===== config.mk =====
export PLATFORM = asap7
export DESIGN_NAME = encoder_round_sched_flat
export DESIGN_NICKNAME = d
export VERILOG_FILES = /design/src/rtl/encoder_pkg.sv /design/src/rtl/encoder_round_sched_if.sv /design/src/rtl/sched_mem_mux.sv /design/src/rtl/encoder_round_sched.sv /design/src/flat_wrapper.sv
export SDC_FILE = /design/constraint.sdc
export NUM_CORES = 1
export LEC_CHECK = 0
export BUFFER_PORTS_ARGS = -buffer_cell BUFx2_ASAP7_75t_R
export CAP_MARGIN = 10
export CORE_AREA = 1 1 11.2 11.4
export CORNER = WC
export CTS_CLUSTER_DIAMETER = 40
export DETAILED_ROUTE_END_ITERATION = 12
export DIE_AREA = 0 0 12.2 12.4
export GPL_TIMING_DRIVEN = 0
export PLACE_DENSITY = 0.8
export SYNTH_ARGS = -nofsm -noshare
export SYNTH_HDL_FRONTEND = slang
export SYNTH_SLANG_ARGS = --single-unit

===== constraint.sdc =====
# times in ps, capacitances in fF
create_clock -name clk -period 510 [get_ports clk]
set_input_delay 102 -clock clk [delete_from_list [all_inputs] [get_ports clk]]
set_output_delay 102 -clock clk [all_outputs]
set_load 2 [all_outputs]

===== src/rtl/encoder_pkg.sv =====
// Shared types and constants for the matrix encoder round scheduler.
// Stage indices fix the order in which the function blocks run within a round.
package encoder_pkg;

  localparam int DEF_ADDR_W = 6;
  localparam int DEF_LINE_W = 25;
  localparam int ROUND_W    = 5;
  localparam int STG_IDX_W  = 3;

  localparam logic [STG_IDX_W-1:0] STG_COLPAR = 3'd0;
  localparam logic [STG_IDX_W-1:0] STG_ROT    = 3'd1;
  localparam logic [STG_IDX_W-1:0] STG_PERM   = 3'd2;
  localparam logic [STG_IDX_W-1:0] STG_REVAL  = 3'd3;
  localparam logic [STG_IDX_W-1:0] STG_ADDRC  = 3'd4;

  typedef enum logic [1:0] {
    IDLE,
    LAUNCH,
    WAIT,
    DONE
  } sched_state_e;

endpackage


===== src/rtl/encoder_round_sched_if.sv =====
// Control, stage-handshake and memory-write bundle of the round scheduler.
// master = scheduler side, slave = controller plus function stages.
interface encoder_round_sched_if
  import encoder_pkg::*;
#(
  parameter int NUM_STG = 5,
  parameter int ADDR_W  = DEF_ADDR_W,
  parameter int LINE_W  = DEF_LINE_W
);

  logic                      start;
  logic                      busy;
  logic                      done;
  logic                      error;
  logic [ROUND_W-1:0]        round_idx;
  logic [STG_IDX_W-1:0]      stage_idx;
  logic [NUM_STG-1:0]        stg_start;
  logic [NUM_STG-1:0]        stg_done;
  logic [NUM_STG*ADDR_W-1:0] stg_addr;
  logic [NUM_STG-1:0]        stg_wr_en;
  logic [NUM_STG*LINE_W-1:0] stg_wr_val;
  logic [ADDR_W-1:0]         mem_addr;
  logic                      mem_wr_en;
  logic [LINE_W-1:0]         mem_wr_data;

  modport master (
    input  start, stg_done, stg_addr, stg_wr_en, stg_wr_val,
    output busy, done, error, round_idx, stage_idx, stg_start,
           mem_addr, mem_wr_en, mem_wr_data
  );

  modport slave (
    output start, stg_done, stg_addr, stg_wr_en, stg_wr_val,
    input  busy, done, error, round_idx, stage_idx, stg_start,
           mem_addr, mem_wr_en, mem_wr_data
  );

endinterface


===== src/rtl/sched_mem_mux.sv =====
// Selects the active stage's address and write signals from the packed stage buses.
// Outputs are forced to zero whenever no stage owns the memory port.
module sched_mem_mux #(
  parameter int NUM_STG = 5,
  parameter int ADDR_W  = 6,
  parameter int LINE_W  = 25,
  parameter int SEL_W   = 3
) (
  input  logic                      en,
  input  logic [SEL_W-1:0]          sel,
  input  logic [NUM_STG*ADDR_W-1:0] stg_addr,
  input  logic [NUM_STG-1:0]        stg_wr_en,
  input  logic [NUM_STG*LINE_W-1:0] stg_wr_val,
  output logic [ADDR_W-1:0]         mem_addr,
  output logic                      mem_wr_en,
  output logic [LINE_W-1:0]         mem_wr_data
);

  always_comb begin
    // NOTE: every output gets a default before the conditional so no path infers a latch.
    mem_addr    = '0;
    mem_wr_en   = 1'b0;
    mem_wr_data = '0;
    if (en && (int'(sel) < NUM_STG)) begin
      mem_addr    = stg_addr[int'(sel)*ADDR_W +: ADDR_W];
      mem_wr_en   = stg_wr_en[sel];
      mem_wr_data = stg_wr_val[int'(sel)*LINE_W +: LINE_W];
    end
  end

endmodule


===== src/rtl/encoder_round_sched.sv =====
// Round scheduler: launches each function stage in turn for ROUNDS rounds, owns the
// shared memory write port, and aborts with a sticky error if a stage hangs.
module encoder_round_sched
  import encoder_pkg::*;
#(
  parameter int NUM_STG = 5,
  parameter int ROUNDS  = 24,
  parameter int ADDR_W  = DEF_ADDR_W,
  parameter int LINE_W  = DEF_LINE_W,
  parameter int TIMEOUT = 255
) (
  input logic                    clk,
  input logic                    rst,
  encoder_round_sched_if.master  bus
);

  localparam int                    WD_W     = $clog2(TIMEOUT + 1);
  localparam logic [WD_W-1:0]       WD_LAST  = WD_W'(TIMEOUT - 1);
  localparam logic [STG_IDX_W-1:0]  LAST_STG = STG_IDX_W'(NUM_STG - 1);
  localparam logic [ROUND_W-1:0]    LAST_RND = ROUND_W'(ROUNDS - 1);

  sched_state_e         state_q, state_nxt;
  logic [ROUND_W-1:0]   round_q, round_nxt;
  logic [STG_IDX_W-1:0] stage_q, stage_nxt;
  logic                 error_q, error_nxt;
  logic [WD_W-1:0]      wdog_q, wdog_nxt;
  logic [NUM_STG-1:0]   stage_oh;
  logic [NUM_STG-1:0]   stg_start_c;
  logic                 active_done;

  // Only the active stage's done line is ever looked at.
  assign stage_oh    = NUM_STG'(1) << stage_q;
  assign active_done = |(bus.stg_done & stage_oh);

  always_comb begin
    state_nxt   = state_q;
    round_nxt   = round_q;
    stage_nxt   = stage_q;
    error_nxt   = error_q;
    wdog_nxt    = wdog_q;
    stg_start_c = '0;
    case (state_q)
      IDLE: begin
        if (bus.start) begin
          state_nxt = LAUNCH;
          round_nxt = '0;
          stage_nxt = STG_COLPAR;
          error_nxt = 1'b0;
        end
      end
      LAUNCH: begin
        stg_start_c = stage_oh;
        wdog_nxt    = '0;
        state_nxt   = WAIT;
      end
      WAIT: begin
        wdog_nxt = wdog_q + WD_W'(1);
        // A done in the expiry cycle still counts: done has priority over timeout.
        if (active_done) begin
          if (stage_q != LAST_STG) begin
            stage_nxt = stage_q + STG_IDX_W'(1);
            state_nxt = LAUNCH;
          end else if (round_q != LAST_RND) begin
            round_nxt = round_q + ROUND_W'(1);
            stage_nxt = STG_COLPAR;
            state_nxt = LAUNCH;
          end else begin
            state_nxt = DONE;
          end
        end else if (wdog_q == WD_LAST) begin
          error_nxt = 1'b1;
          state_nxt = IDLE;
        end
      end
      DONE:    state_nxt = IDLE;
      default: state_nxt = IDLE;
    endcase
  end

  always_ff @(posedge clk) begin
    // NOTE: state registers use non-blocking assignments so every flop samples pre-edge values.
    if (rst) begin
      state_q <= IDLE;
      round_q <= '0;
      stage_q <= STG_COLPAR;
      error_q <= 1'b0;
      wdog_q  <= '0;
    end else begin
      state_q <= state_nxt;
      round_q <= round_nxt;
      stage_q <= stage_nxt;
      error_q <= error_nxt;
      wdog_q  <= wdog_nxt;
    end
  end

  assign bus.busy      = (state_q != IDLE);
  assign bus.done      = (state_q == DONE);
  assign bus.error     = error_q;
  assign bus.round_idx = round_q;
  assign bus.stage_idx = stage_q;
  assign bus.stg_start = stg_start_c;

  sched_mem_mux #(
    .NUM_STG (NUM_STG),
    .ADDR_W  (ADDR_W),
    .LINE_W  (LINE_W),
    .SEL_W   (STG_IDX_W)
  ) u_mem_mux (
    .en          ((state_q == LAUNCH) || (state_q == WAIT)),
    .sel         (stage_q),
    .stg_addr    (bus.stg_addr),
    .stg_wr_en   (bus.stg_wr_en),
    .stg_wr_val  (bus.stg_wr_val),
    .mem_addr    (bus.mem_addr),
    .mem_wr_en   (bus.mem_wr_en),
    .mem_wr_data (bus.mem_wr_data)
  );

endmodule


===== src/flat_wrapper.sv =====
// flat-port wrapper written by rule: the top's interface ports become plain ports
module encoder_round_sched_flat import encoder_pkg::*;
#(
  parameter int NUM_STG = 5,
  parameter int ROUNDS  = 24,
  parameter int ADDR_W  = DEF_ADDR_W,
  parameter int LINE_W  = DEF_LINE_W,
  parameter int TIMEOUT = 255
)
  (clk, rst, bus_start, bus_stg_done, bus_stg_addr, bus_stg_wr_en, bus_stg_wr_val, bus_busy, bus_done, bus_error, bus_round_idx, bus_stage_idx, bus_stg_start, bus_mem_addr, bus_mem_wr_en, bus_mem_wr_data);
  encoder_round_sched_if #(.NUM_STG(NUM_STG), .ADDR_W(ADDR_W), .LINE_W(LINE_W)) bus_i ();
  input logic clk;
  input logic rst;
  input wire logic [$bits(bus_i.start)-1:0] bus_start;
  input wire logic [$bits(bus_i.stg_done)-1:0] bus_stg_done;
  input wire logic [$bits(bus_i.stg_addr)-1:0] bus_stg_addr;
  input wire logic [$bits(bus_i.stg_wr_en)-1:0] bus_stg_wr_en;
  input wire logic [$bits(bus_i.stg_wr_val)-1:0] bus_stg_wr_val;
  output wire logic [$bits(bus_i.busy)-1:0] bus_busy;
  output wire logic [$bits(bus_i.done)-1:0] bus_done;
  output wire logic [$bits(bus_i.error)-1:0] bus_error;
  output wire logic [$bits(bus_i.round_idx)-1:0] bus_round_idx;
  output wire logic [$bits(bus_i.stage_idx)-1:0] bus_stage_idx;
  output wire logic [$bits(bus_i.stg_start)-1:0] bus_stg_start;
  output wire logic [$bits(bus_i.mem_addr)-1:0] bus_mem_addr;
  output wire logic [$bits(bus_i.mem_wr_en)-1:0] bus_mem_wr_en;
  output wire logic [$bits(bus_i.mem_wr_data)-1:0] bus_mem_wr_data;
  assign bus_i.start = bus_start;
  assign bus_i.stg_done = bus_stg_done;
  assign bus_i.stg_addr = bus_stg_addr;
  assign bus_i.stg_wr_en = bus_stg_wr_en;
  assign bus_i.stg_wr_val = bus_stg_wr_val;
  assign bus_busy = bus_i.busy;
  assign bus_done = bus_i.done;
  assign bus_error = bus_i.error;
  assign bus_round_idx = bus_i.round_idx;
  assign bus_stage_idx = bus_i.stage_idx;
  assign bus_stg_start = bus_i.stg_start;
  assign bus_mem_addr = bus_i.mem_addr;
  assign bus_mem_wr_en = bus_i.mem_wr_en;
  assign bus_mem_wr_data = bus_i.mem_wr_data;
  encoder_round_sched #(.NUM_STG(NUM_STG), .ROUNDS(ROUNDS), .ADDR_W(ADDR_W), .LINE_W(LINE_W), .TIMEOUT(TIMEOUT)) u_core (.clk(clk), .rst(rst), .bus(bus_i));
endmodule

==> results of run 1 <==
[final timing paths]
check                                               end
worst max-delay path                    bus_mem_addr[1]
worst min register to register         u_core.bus.error
worst max register to register  u_core.bus.round_idx[3]
worst min-delay path                  u_core.state_q[1]
[where the power goes]
part,total [mW],switching (mW),internal (mW)
sequential,0.0358,0.000600,0.0351
combinational,0.0793,0.0284,0.0498
clock,0.0172,0.0110,0.00622
[flip-flops by register name, summed over array words and instances, names as in the netlist]
| signal | flops |
|---|---|
| u_core.wdog_q | 8 |
| u_core.bus.round_idx | 5 |
| u_core.bus.stage_idx | 3 |
| u_core.state_q | 2 |
| u_core.bus.error | 1 |
[worst max-delay path: stages, from the launching register on]
cell and delay (ps):
DFFHQNx1 103, BUFx6f 48, BUFx4f 36, AND2x2 30
AO21x1 32, OR2x2 34, OA211x2 52, OA21x2 40
BUFx6f 27
[metal layers]
metal	track usage, %	up-vias	part of all wire (%)
M7	0	-	0
M6	0	0	0
M5	4.84	0	7.3
M4	8.50	117	16
M3	24.7	418	48
M2	20.4	2520	29
M1	-	2047	-
[cell type report]
| cell class | instances | area [sq um] | area share [%] |
|---|---|---|---|
| Sequential cell | 19 | 5.54 | 8.10 |
| Tap cell | 76 | 2.22 | 3.24 |
| Buffer | 45 | 5.03 | 7.35 |
| Multi-Input combinational cell | 367 | 35.6 | 52.1 |
| Timing Repair Buffer | 223 | 18.7 | 27.4 |
| Clock buffer | 4 | 0.292 | 0.426 |
| Inverter | 20 | 0.948 | 1.39 |
[logic make-up after synthesis]
kind of cell / synth area share (%)
buffers and inverters: 9.87
AO/OA/AOI/OAI: 39.6
AND/OR/NAND/NOR: 37.6
XOR/XNOR: 0.705
flip-flops: 12.2
[layout by cell type (no fill, tap or decap), types with 6 or more instances in the layout]
| master | count |
|---|---|
| BUFx4f | 10 |
| OR3x1 | 9 |
| OR2x2 | 34 |
| NAND2x1 | 9 |
| DFFHQNx1 | 19 |
| AOI21x1 | 6 |
| BUFx2 | 210 |
| INVx1 | 16 |
| BUFx6f | 40 |
| AND2x2 | 71 |
| NOR2x1 | 9 |
| OA211x2 | 36 |
| AO21x1 | 71 |
| BUFx3 | 8 |
| AND3x1 | 43 |
| OA21x2 | 45 |
| AND4x1 | 6 |
[repair_timing]
| item | in CTS | in global routing |
|---|---|---|
| pin swaps | 0 | 3 |
| setup endpoints to repair | 37 | 36 |
| gates cloned | 1 | 1 |
| setup buffers | 5 | 2 |
| gates resized for setup | 112 | 10 |
==> metrics, run 1 <==
outcome=finished, violations left; failing checks=setup timing; Max Cap Viol=0; ANT cells=0; P per Cell Area=slightly below 2000 nW/um^2; Post-Syn Nets=620; Util after Layout=around 66%; ys flop type=DFFHQNx1; Setup WS post-layout=-67.5 ps; sequential share of the synthesized area=between 10% and 20%; Placed Instances=around 740; vias=roughly 5,000; Hold WS=49.4 ps; RSZ-0062 raised after global routing=true; final worst path period share=113%; first-pass GRT wire length=roughly 2300 um; CTS Hold Bufs=0; Yosys reg bits=19; maximum vdd drop=~0.0013 V; Async SR Flop Fraction=0%; Max Fclk=approximately 1700 MHz; number of buffers added on ports=roughly 210; Post-synth top cells=74 x AND2x2, 71 x AO21x1, 45 x OA21x2; fin cells=754; vias in the first global route=about 5,000; Die Height=about 12 um; Slew Limit Fails=0; Min-Delay Path Class=in -> reg; cell taking the most area after synthesis=AND2x2; top cells by area, synth=AND2x2 14%, AO21x1 14%, DFFHQNx1 12%; CTS sink count=19; I/O pin cnt=~220; Congestion Overflow GR=0; DIE AREA=between 150 and 200 sq um; largest net degree at the start of global routing=12; Setup CP Type=reg -> out; Worst slew margin=between 70% and 80%; share of cells above drive strength 1=69.8%; synthesis warning total=1; final RePlAce weighted congestion=between 0.5 and 0.6; Worst Setup End Kind=output port; LEAKAGE=approximately 1100 nW; DR DRC count=0; All-Layer GR Usage=11.9%; Post-DP Area=63.3 sq um; distinct cell type count after synthesis=31; Worst Setup Start Kind=flip-flop; Tmin final=between 500 and 600 ps; Worst Tran Pin Value=between 80 and 90 ps; mean number of vias per cell=approximately 6.8; FP Rows=38; count of final setup violators=34; Layout Nets=~850; mapped cell area=approximately 46 sq um; Clock Skew=between 6 and 7 ps; design area=slightly below 70 sq um; Mean Syn Cell Area=between 0.1 and 0.15 sq um; M2 WL=439 um; Post-Syn Instances=around 450; Power Total=about 0.13 mW; Hold Violations, Final=0; hpwl dp=roughly 1300 um; die width=12.2 um; FF-to-FF path depth=7; M4 WL=245 um; most frequent cell after synthesis=AND2x2; hold_sp=rst; DRT iter0 DRCs=between 100 and 150; reg2reg setup slack=~30 ps; number of routed nets with antenna violations=0; largest buffer count on any clock path=2; crit path launch=u_core.bus.stage_idx[1]; wire length on M3=between 700 and 800 um; Hold Path Cell Cnt=2; Starting Density=43.7%; final setup TNS=-2005 ps; clock latency on the worst-skew pair=between 60 and 70 ps; Layout area overhead=50.3%; Critical R2R Launch=u_core.bus.round_idx[0]; WL/cell=2.02 um; CTS tree=built; Num CTS Buffers=3; crit path max fanout=6; final WL=roughly 1500 um; # fillers=approximately 570; top-area cell type share of the netlist area=roughly 14%; DRT Pass-1 Iters=4; H-tree lvl count=1; DP Worst Slack=-9.08 ps; Arr. time, crit path=476 ps; clk root buf=BUFx2; Required @ worst endpoint=408 ps; CTS clk-pin slew, worst paths=between 50 and 60 ps; Core Area=between 100 and 150 sq um
Power figures use the tool's default switching activity.
==> run 2, diff against run 1 <==
- clock period: 510 -> 715 ps (I/O delays scaled with it)
==> run 2 against run 1 <==
The run now ends clean. Critical endpoint is now bus_mem_wr_data[8]. Sequential power shrank 29%. Setup slack gained 130 ps. Largest power group unchanged. Sequential cell count is the same. Non-clock buffer count shrank 8. Global-route usage shrank 0.34 points. Total power shrank 33%. Largest cell class unchanged. Cell area shrank 7.0%. Die area is the same.
==> metrics, run 2 (same netlist as run 1, synthesis figures left out) <==
outcome=completed (was finished, violations left); RSZ-0062 raised after global routing=false (was true); Slew Limit Fails=0 (unchanged); CTS Hold Bufs=0 (unchanged); H-tree lvl count=1 (unchanged); DRT Pass-1 Iters=4 (unchanged); critical path's top delay family=buffers and inverters (was compound AO/OA/AOI/OAI gates); fin cells=746 (was 754); Sw Ratio=31.2% (was 30.3%); most used cell, CP=BUFx2 (was BUFx6f); count of final setup violators=0 (was 34); final setup TNS=0 ps (was -2005 ps); DR DRC count=0 (unchanged); most frequent cells in the layout=258 x BUFx2, 74 x AND2x2, 71 x AO21x1, 45 x OA21x2, 43 x AND3x1 (was 210 x BUFx2, 71 x AND2x2, 71 x AO21x1, 45 x OA21x2, 43 x AND3x1); first-pass GRT wire length=2270 um (was 2330 um); design area=63.6 sq um (was 68.4 sq um); Min-Delay Path Class=reg -> reg (was in -> reg); CTS clk-pin slew, worst paths=54 ps (about the same); die width=12.2 um (unchanged); CTS sink count=19 (unchanged); DRT iter0 DRCs=83 (was 108); hpwl dp=1260 um (unchanged); final worst path period share=90.9%; Critical-path top delay cell=DFFHQNx1 (unchanged); Required @ worst endpoint=572 ps (was 408 ps); CP Cell Sequence=BUFx3 > BUFx2 > BUFx2 > AND2x2 > AO21x1 > OA211x2 > OA21x2 > BUFx2 (was BUFx6f > BUFx4f > AND2x2 > AO21x1 > OR2x2 > OA211x2 > OA21x2 > BUFx6f); final WL=1480 um (was 1530 um); clock share of power=14.0% (was 13.0%); largest buffer count on any clock path=2 (unchanged); post-CTS setup buffer count=0 (was 5); WL/cell=1.98 um (was 2.02 um); LEAKAGE=876 nW (was 1070 nW); vias in the first global route=5,078 (was 5,094); Num CTS Buffers=3 (unchanged); Setup CP Type=reg -> out (unchanged); Internal=0.0598 mW (was 0.0912 mW); crit path max fanout=10 (was 6); FP Rows=38 (unchanged); Layout Nets=839 (was 847); All-Layer GR Usage=11.6% (was 11.9%); Setup WS post-layout=64.8 ps (was -67.5 ps); Hold Violations, Final=0 (unchanged); Max Fclk=about 1500 MHz; Core Area=104 sq um (unchanged); commonest non-fill, non-tap cell in the layout=BUFx2 (unchanged); Max Cap Viol=0 (unchanged); ANT cells=0 (unchanged); number of buffers added on ports=214 (unchanged); max reg flops=8 (unchanged); Tmin final=between 600 and 700 ps; Congestion Overflow GR=0 (unchanged); largest stage delay on the critical path=85 ps (was 103 ps); maximum vdd drop=0.000855 V (was 0.00126 V); Die Height=12.4 um (unchanged); Arr. time, crit path=507 ps (was 476 ps); WP buf/inv=4 (was 3); clock latency on the worst-skew pair=70 ps (was 69 ps); register share of total power=28.9% (was 27.0%); Starting Density=43.7% (unchanged); mean number of vias per cell=6.71 (was 6.77); vias=5,003 (was 5,102); P per Cell Area=1390 nW/um^2 (was 1930 nW/um^2); largest reg by FF count=u_core.wdog_q (unchanged); DP Worst Slack=155 ps (was -9.08 ps); Worst Tran Pin Value=86.7 ps (was 84.0 ps); Util after Layout=61.1% (was 65.7%); combinational power share=57.0% (was 59.9%); Placed Instances=742 (unchanged); DIE AREA=151 sq um (unchanged); Worst slew margin=72.9% (was 73.8%); clk root buf=BUFx2 (unchanged); Post-DP Area=63.3 sq um (unchanged); final RePlAce weighted congestion=0.565 (unchanged); number of routed nets with antenna violations=0 (unchanged); Power Total=0.0882 mW (was 0.132 mW); post-CTS sizing=0 (was 112); Clock Skew=6.00 ps (was 6.21 ps); share of cells above drive strength 1=69.3% (was 69.8%); switching pwr=0.0275 mW (was 0.0400 mW); I/O pin cnt=216 (unchanged); Hold WS=88.5 ps (was 49.4 ps); largest net degree at the start of global routing=11 (was 12); Worst Setup Start Kind=flip-flop (unchanged); Layout area overhead=39.8% (was 50.3%); CTS tree=built (unchanged); Worst Setup End Kind=output port (unchanged)
==> run 2: worst reg2reg max path, stage delays in order, from the launching register on <==
cell,delay (ps)
DFFHQNx1,117
OR3x1,73
OR5x1,97
OA211x2,68
BUFx6f,34
NAND2x2,18
AO32x1,36
BUFx3,25
==> run 2: power groups by stage <==
stage	clock (mW)	sequential (mW)	combinational, mW
3_5_place_dp	0	0.0266	0.0503
4_1_cts	0.0122	0.0255	0.0503
3_3_place_gp	0	0.0266	0.0499
2_1_floorplan	0	0.0266	0.0306
5_1_grt	0.0127	0.0256	0.0523
6_report	0.0124	0.0255	0.0503
==> run 2: final cells by class <==
type | count | area [sq um]
Sequential cell | 19 | 5.54
Timing Repair Buffer | 214 | 15.6
Clock buffer | 4 | 0.292
Multi-Input combinational cell | 367 | 35.5
Fill cell | 611 | 40.5
Tap cell | 76 | 2.22
Buffer | 46 | 3.56
Inverter | 20 | 0.933
==> run 2: per-layer routing <==
layer / up-vias / routed length (um) / track usage (%) / part of all wire [%]
M1: 2031 / - / - / -
M2: 2439 / 422 / 19.4 / 29
M3: 414 / 700 / 24.3 / 47
M4: 119 / 238 / 8.42 / 16
M5: 0 / 114 / 4.68 / 7.7
M6: 0 / 0 / 0 / 0
M7: - / 0 / 0 / 0
==> run 2: final timing paths <==
| check | start | endpoint | slack, ps | cells past startpoint |
|---|---|---|---|---|
| max | u_core.bus.stage_idx[1] | bus_mem_wr_data[8] | 65 | 8 |
| min | u_core.bus.error | u_core.bus.error | 88 | 1 |
| max reg2reg | u_core.bus.round_idx[0] | u_core.bus.round_idx[3] | 234 | 7 |
| min reg2reg | u_core.bus.error | u_core.bus.error | 88 | 1 |
==> run 3, diff against run 2 <==
==> constraint.sdc (replaced) <==
# times in ps, capacitances in fF
create_clock -name clk -period 715 [get_ports clk]
set_input_delay 35.75 -clock clk [delete_from_list [all_inputs] [get_ports clk]]
set_output_delay 35.75 -clock clk [all_outputs]
set_load 2 [all_outputs]
==> run 3 against run 2 <==
Clock power about the same. Worst hold slack got worse by 81 ps. Routed wire length unchanged. Largest cell class unchanged. Count of clock-buffer cells in the layout unchanged. Critical path depth unchanged. Final cell count increased by 0.13%. Critical endpoint is now bus_mem_wr_data[12]. Core utilization increased by 0.070 points. Register-to-register slack about the same. Cell area increased by 0.11%. Sequential cell count unchanged.
==> metrics, run 3 (same netlist as run 1, synthesis figures left out) <==
grt M2 use=19.4% (about the same); P per Cell Area=1380 nW/um^2 (was 1390 nW/um^2); Util after Layout=61.1% (about the same); crit path launch=u_core.bus.stage_idx[1] (unchanged); Min-Delay Path Class=in -> reg (was reg -> reg); most frequent cells in the layout=259 x BUFx2, 74 x AND2x2, 71 x AO21x1, 45 x OA21x2, 43 x AND3x1 (was 258 x BUFx2, 74 x AND2x2, 71 x AO21x1, 45 x OA21x2, 43 x AND3x1); clk root buf=BUFx2 (unchanged); Arr. time, crit path=507 ps (about the same); Required @ worst endpoint=679 ps (was 572 ps); Hold Violations, Final=0 (unchanged); Critical R2R Launch=u_core.bus.round_idx[0] (unchanged); RSZ-0062 raised after global routing=false (unchanged); Num CTS Buffers=3 (unchanged); post-CTS sizing=0 (unchanged); mean number of vias per cell=6.69 (was 6.71); largest net degree at the start of global routing=11 (unchanged); Worst slew margin=72.9% (about the same); WL/cell=1.98 um (about the same); Starting Density=43.7% (unchanged); DRT iter0 DRCs=102 (was 83); Congestion Overflow GR=0 (unchanged); die width=12.2 um (unchanged); Max Fclk=1840 MHz (was 1540 MHz); first-pass GRT wire length=2270 um (about the same); Layout Nets=840 (was 839); Core Area=104 sq um (unchanged); vias in the first global route=5,081 (was 5,078); Die Height=12.4 um (unchanged); I/O pin cnt=216 (unchanged); DIE AREA=151 sq um (unchanged); Worst Tran Pin Value=86.8 ps (was 86.7 ps); DR DRC count=0 (unchanged); ANT cells=0 (unchanged); commonest non-fill, non-tap cell in the layout=BUFx2 (unchanged); outcome=completed (unchanged); DRT Pass-1 Iters=4 (unchanged); CTS sink count=19 (unchanged); Slew Limit Fails=0 (unchanged); share of cells above drive strength 1=69.3% (about the same); largest reg by FF count=u_core.wdog_q (unchanged); M4 global-route usage=8.45% (was 8.42%); number of buffers added on ports=214 (unchanged); Clock Skew=6.10 ps (was 6.00 ps); Worst Setup Start Kind=flip-flop (unchanged); largest buffer count on any clock path=2 (unchanged); DP Worst Slack=241 ps (was 155 ps); Power Total=0.0882 mW (about the same); Setup CP Type=reg -> out (unchanged); final setup TNS=0 ps (unchanged); maximum vdd drop=0.000855 V (about the same); M3 Resource Use GR=24.3% (unchanged); FP Rows=38 (unchanged); Setup WS post-layout=173 ps (was 64.8 ps); Worst Setup End Kind=output port (unchanged); number of routed nets with antenna violations=0 (unchanged); count of final setup violators=0 (unchanged); final WL=1480 um (unchanged); final RePlAce weighted congestion=0.565 (unchanged); All-Layer GR Usage=11.6% (unchanged); clock latency on the worst-skew pair=69 ps (was 70 ps); CTS tree=built (unchanged); Layout area overhead=40.0% (was 39.8%); Tmin final=542 ps (was 650 ps); hold_sp=rst (was u_core.bus.error); H-tree lvl count=1 (unchanged); LEAKAGE=877 nW (was 876 nW); design area=63.7 sq um (was 63.6 sq um); vias=4,994 (was 5,003); CTS clk-pin slew, worst paths=54 ps (about the same); max reg flops=8 (unchanged); GR peak layer=M3 (unchanged); crit path max fanout=10 (unchanged); Max Cap Viol=0 (unchanged); hpwl dp=1260 um (unchanged); Post-DP Area=63.3 sq um (unchanged); final worst path period share=75.9% (was 90.9%)
run 3: cell types whose count changed in the layout (fill, tap and decap cells not counted), sizes merged:
cell | before | now
BUF | 264 | 265
run 3: worst paths after layout:
| kind | endpoint | slack, ps | cells past startpoint |
|---|---|---|---|
| min | u_core.state_q[1] | 8 | 3 |
| min reg2reg | u_core.bus.error | 88 | 1 |
| max | bus_mem_wr_data[12] | 173 | 8 |
| max reg2reg | u_core.bus.round_idx[3] | 234 | 7 |
run 3: metal layers:
layer | routed length [um] | part of all wire, %
M7 | 0 | 0
M6 | 0 | 0
M5 | 114 | 7.7
M4 | 237 | 16
M3 | 699 | 47
M2 | 425 | 29
run 3: layout make-up:
type | instances | area, sq um
multi-input cells | 367 | 35.5
fillers | 613 | 40.5
plain buffers | 46 | 3.56
well taps | 76 | 2.22
repair buffers | 215 | 15.7
flip-flops and latches | 19 | 5.54
inverters | 20 | 0.933
clock buffers | 4 | 0.292
run 3: repair_timing:
| item | 4_1_cts | 5_1_grt |
|---|---|---|
| setup buffers | 0 | 0 |
| endpoints found under the setup margin | 0 | 0 |
| hold buffers | 1 | 0 |
| endpoints found under the hold margin | 7 | 0 |
run 3: power breakdown:
group / internal, mW / total [mW] / switching [mW] / leakage [nW]
Combinational: 0.0304 / 0.0504 / 0.0192 / 825
Sequential: 0.0251 / 0.0255 / 0.000413 / 48.2
Clock: 0.00444 / 0.0123 / 0.00784 / 3.77
run 3: worst max-delay path, stage by stage, from the launching register on:
cell      delay [ps]
DFFHQNx1          85
BUFx3             47
BUFx2             54
BUFx2             54
AND2x2            40
AO21x1            32
OA211x2           47
OA21x2            40
BUFx2             34
run 3: metrics by stage:
step	hold slack [ps]	instances
floorplan	61.0	452
global placement	67.1	742
detailed placement	67.8	742
CTS	8.73	747
global route	8.37	747
finish	7.76	747
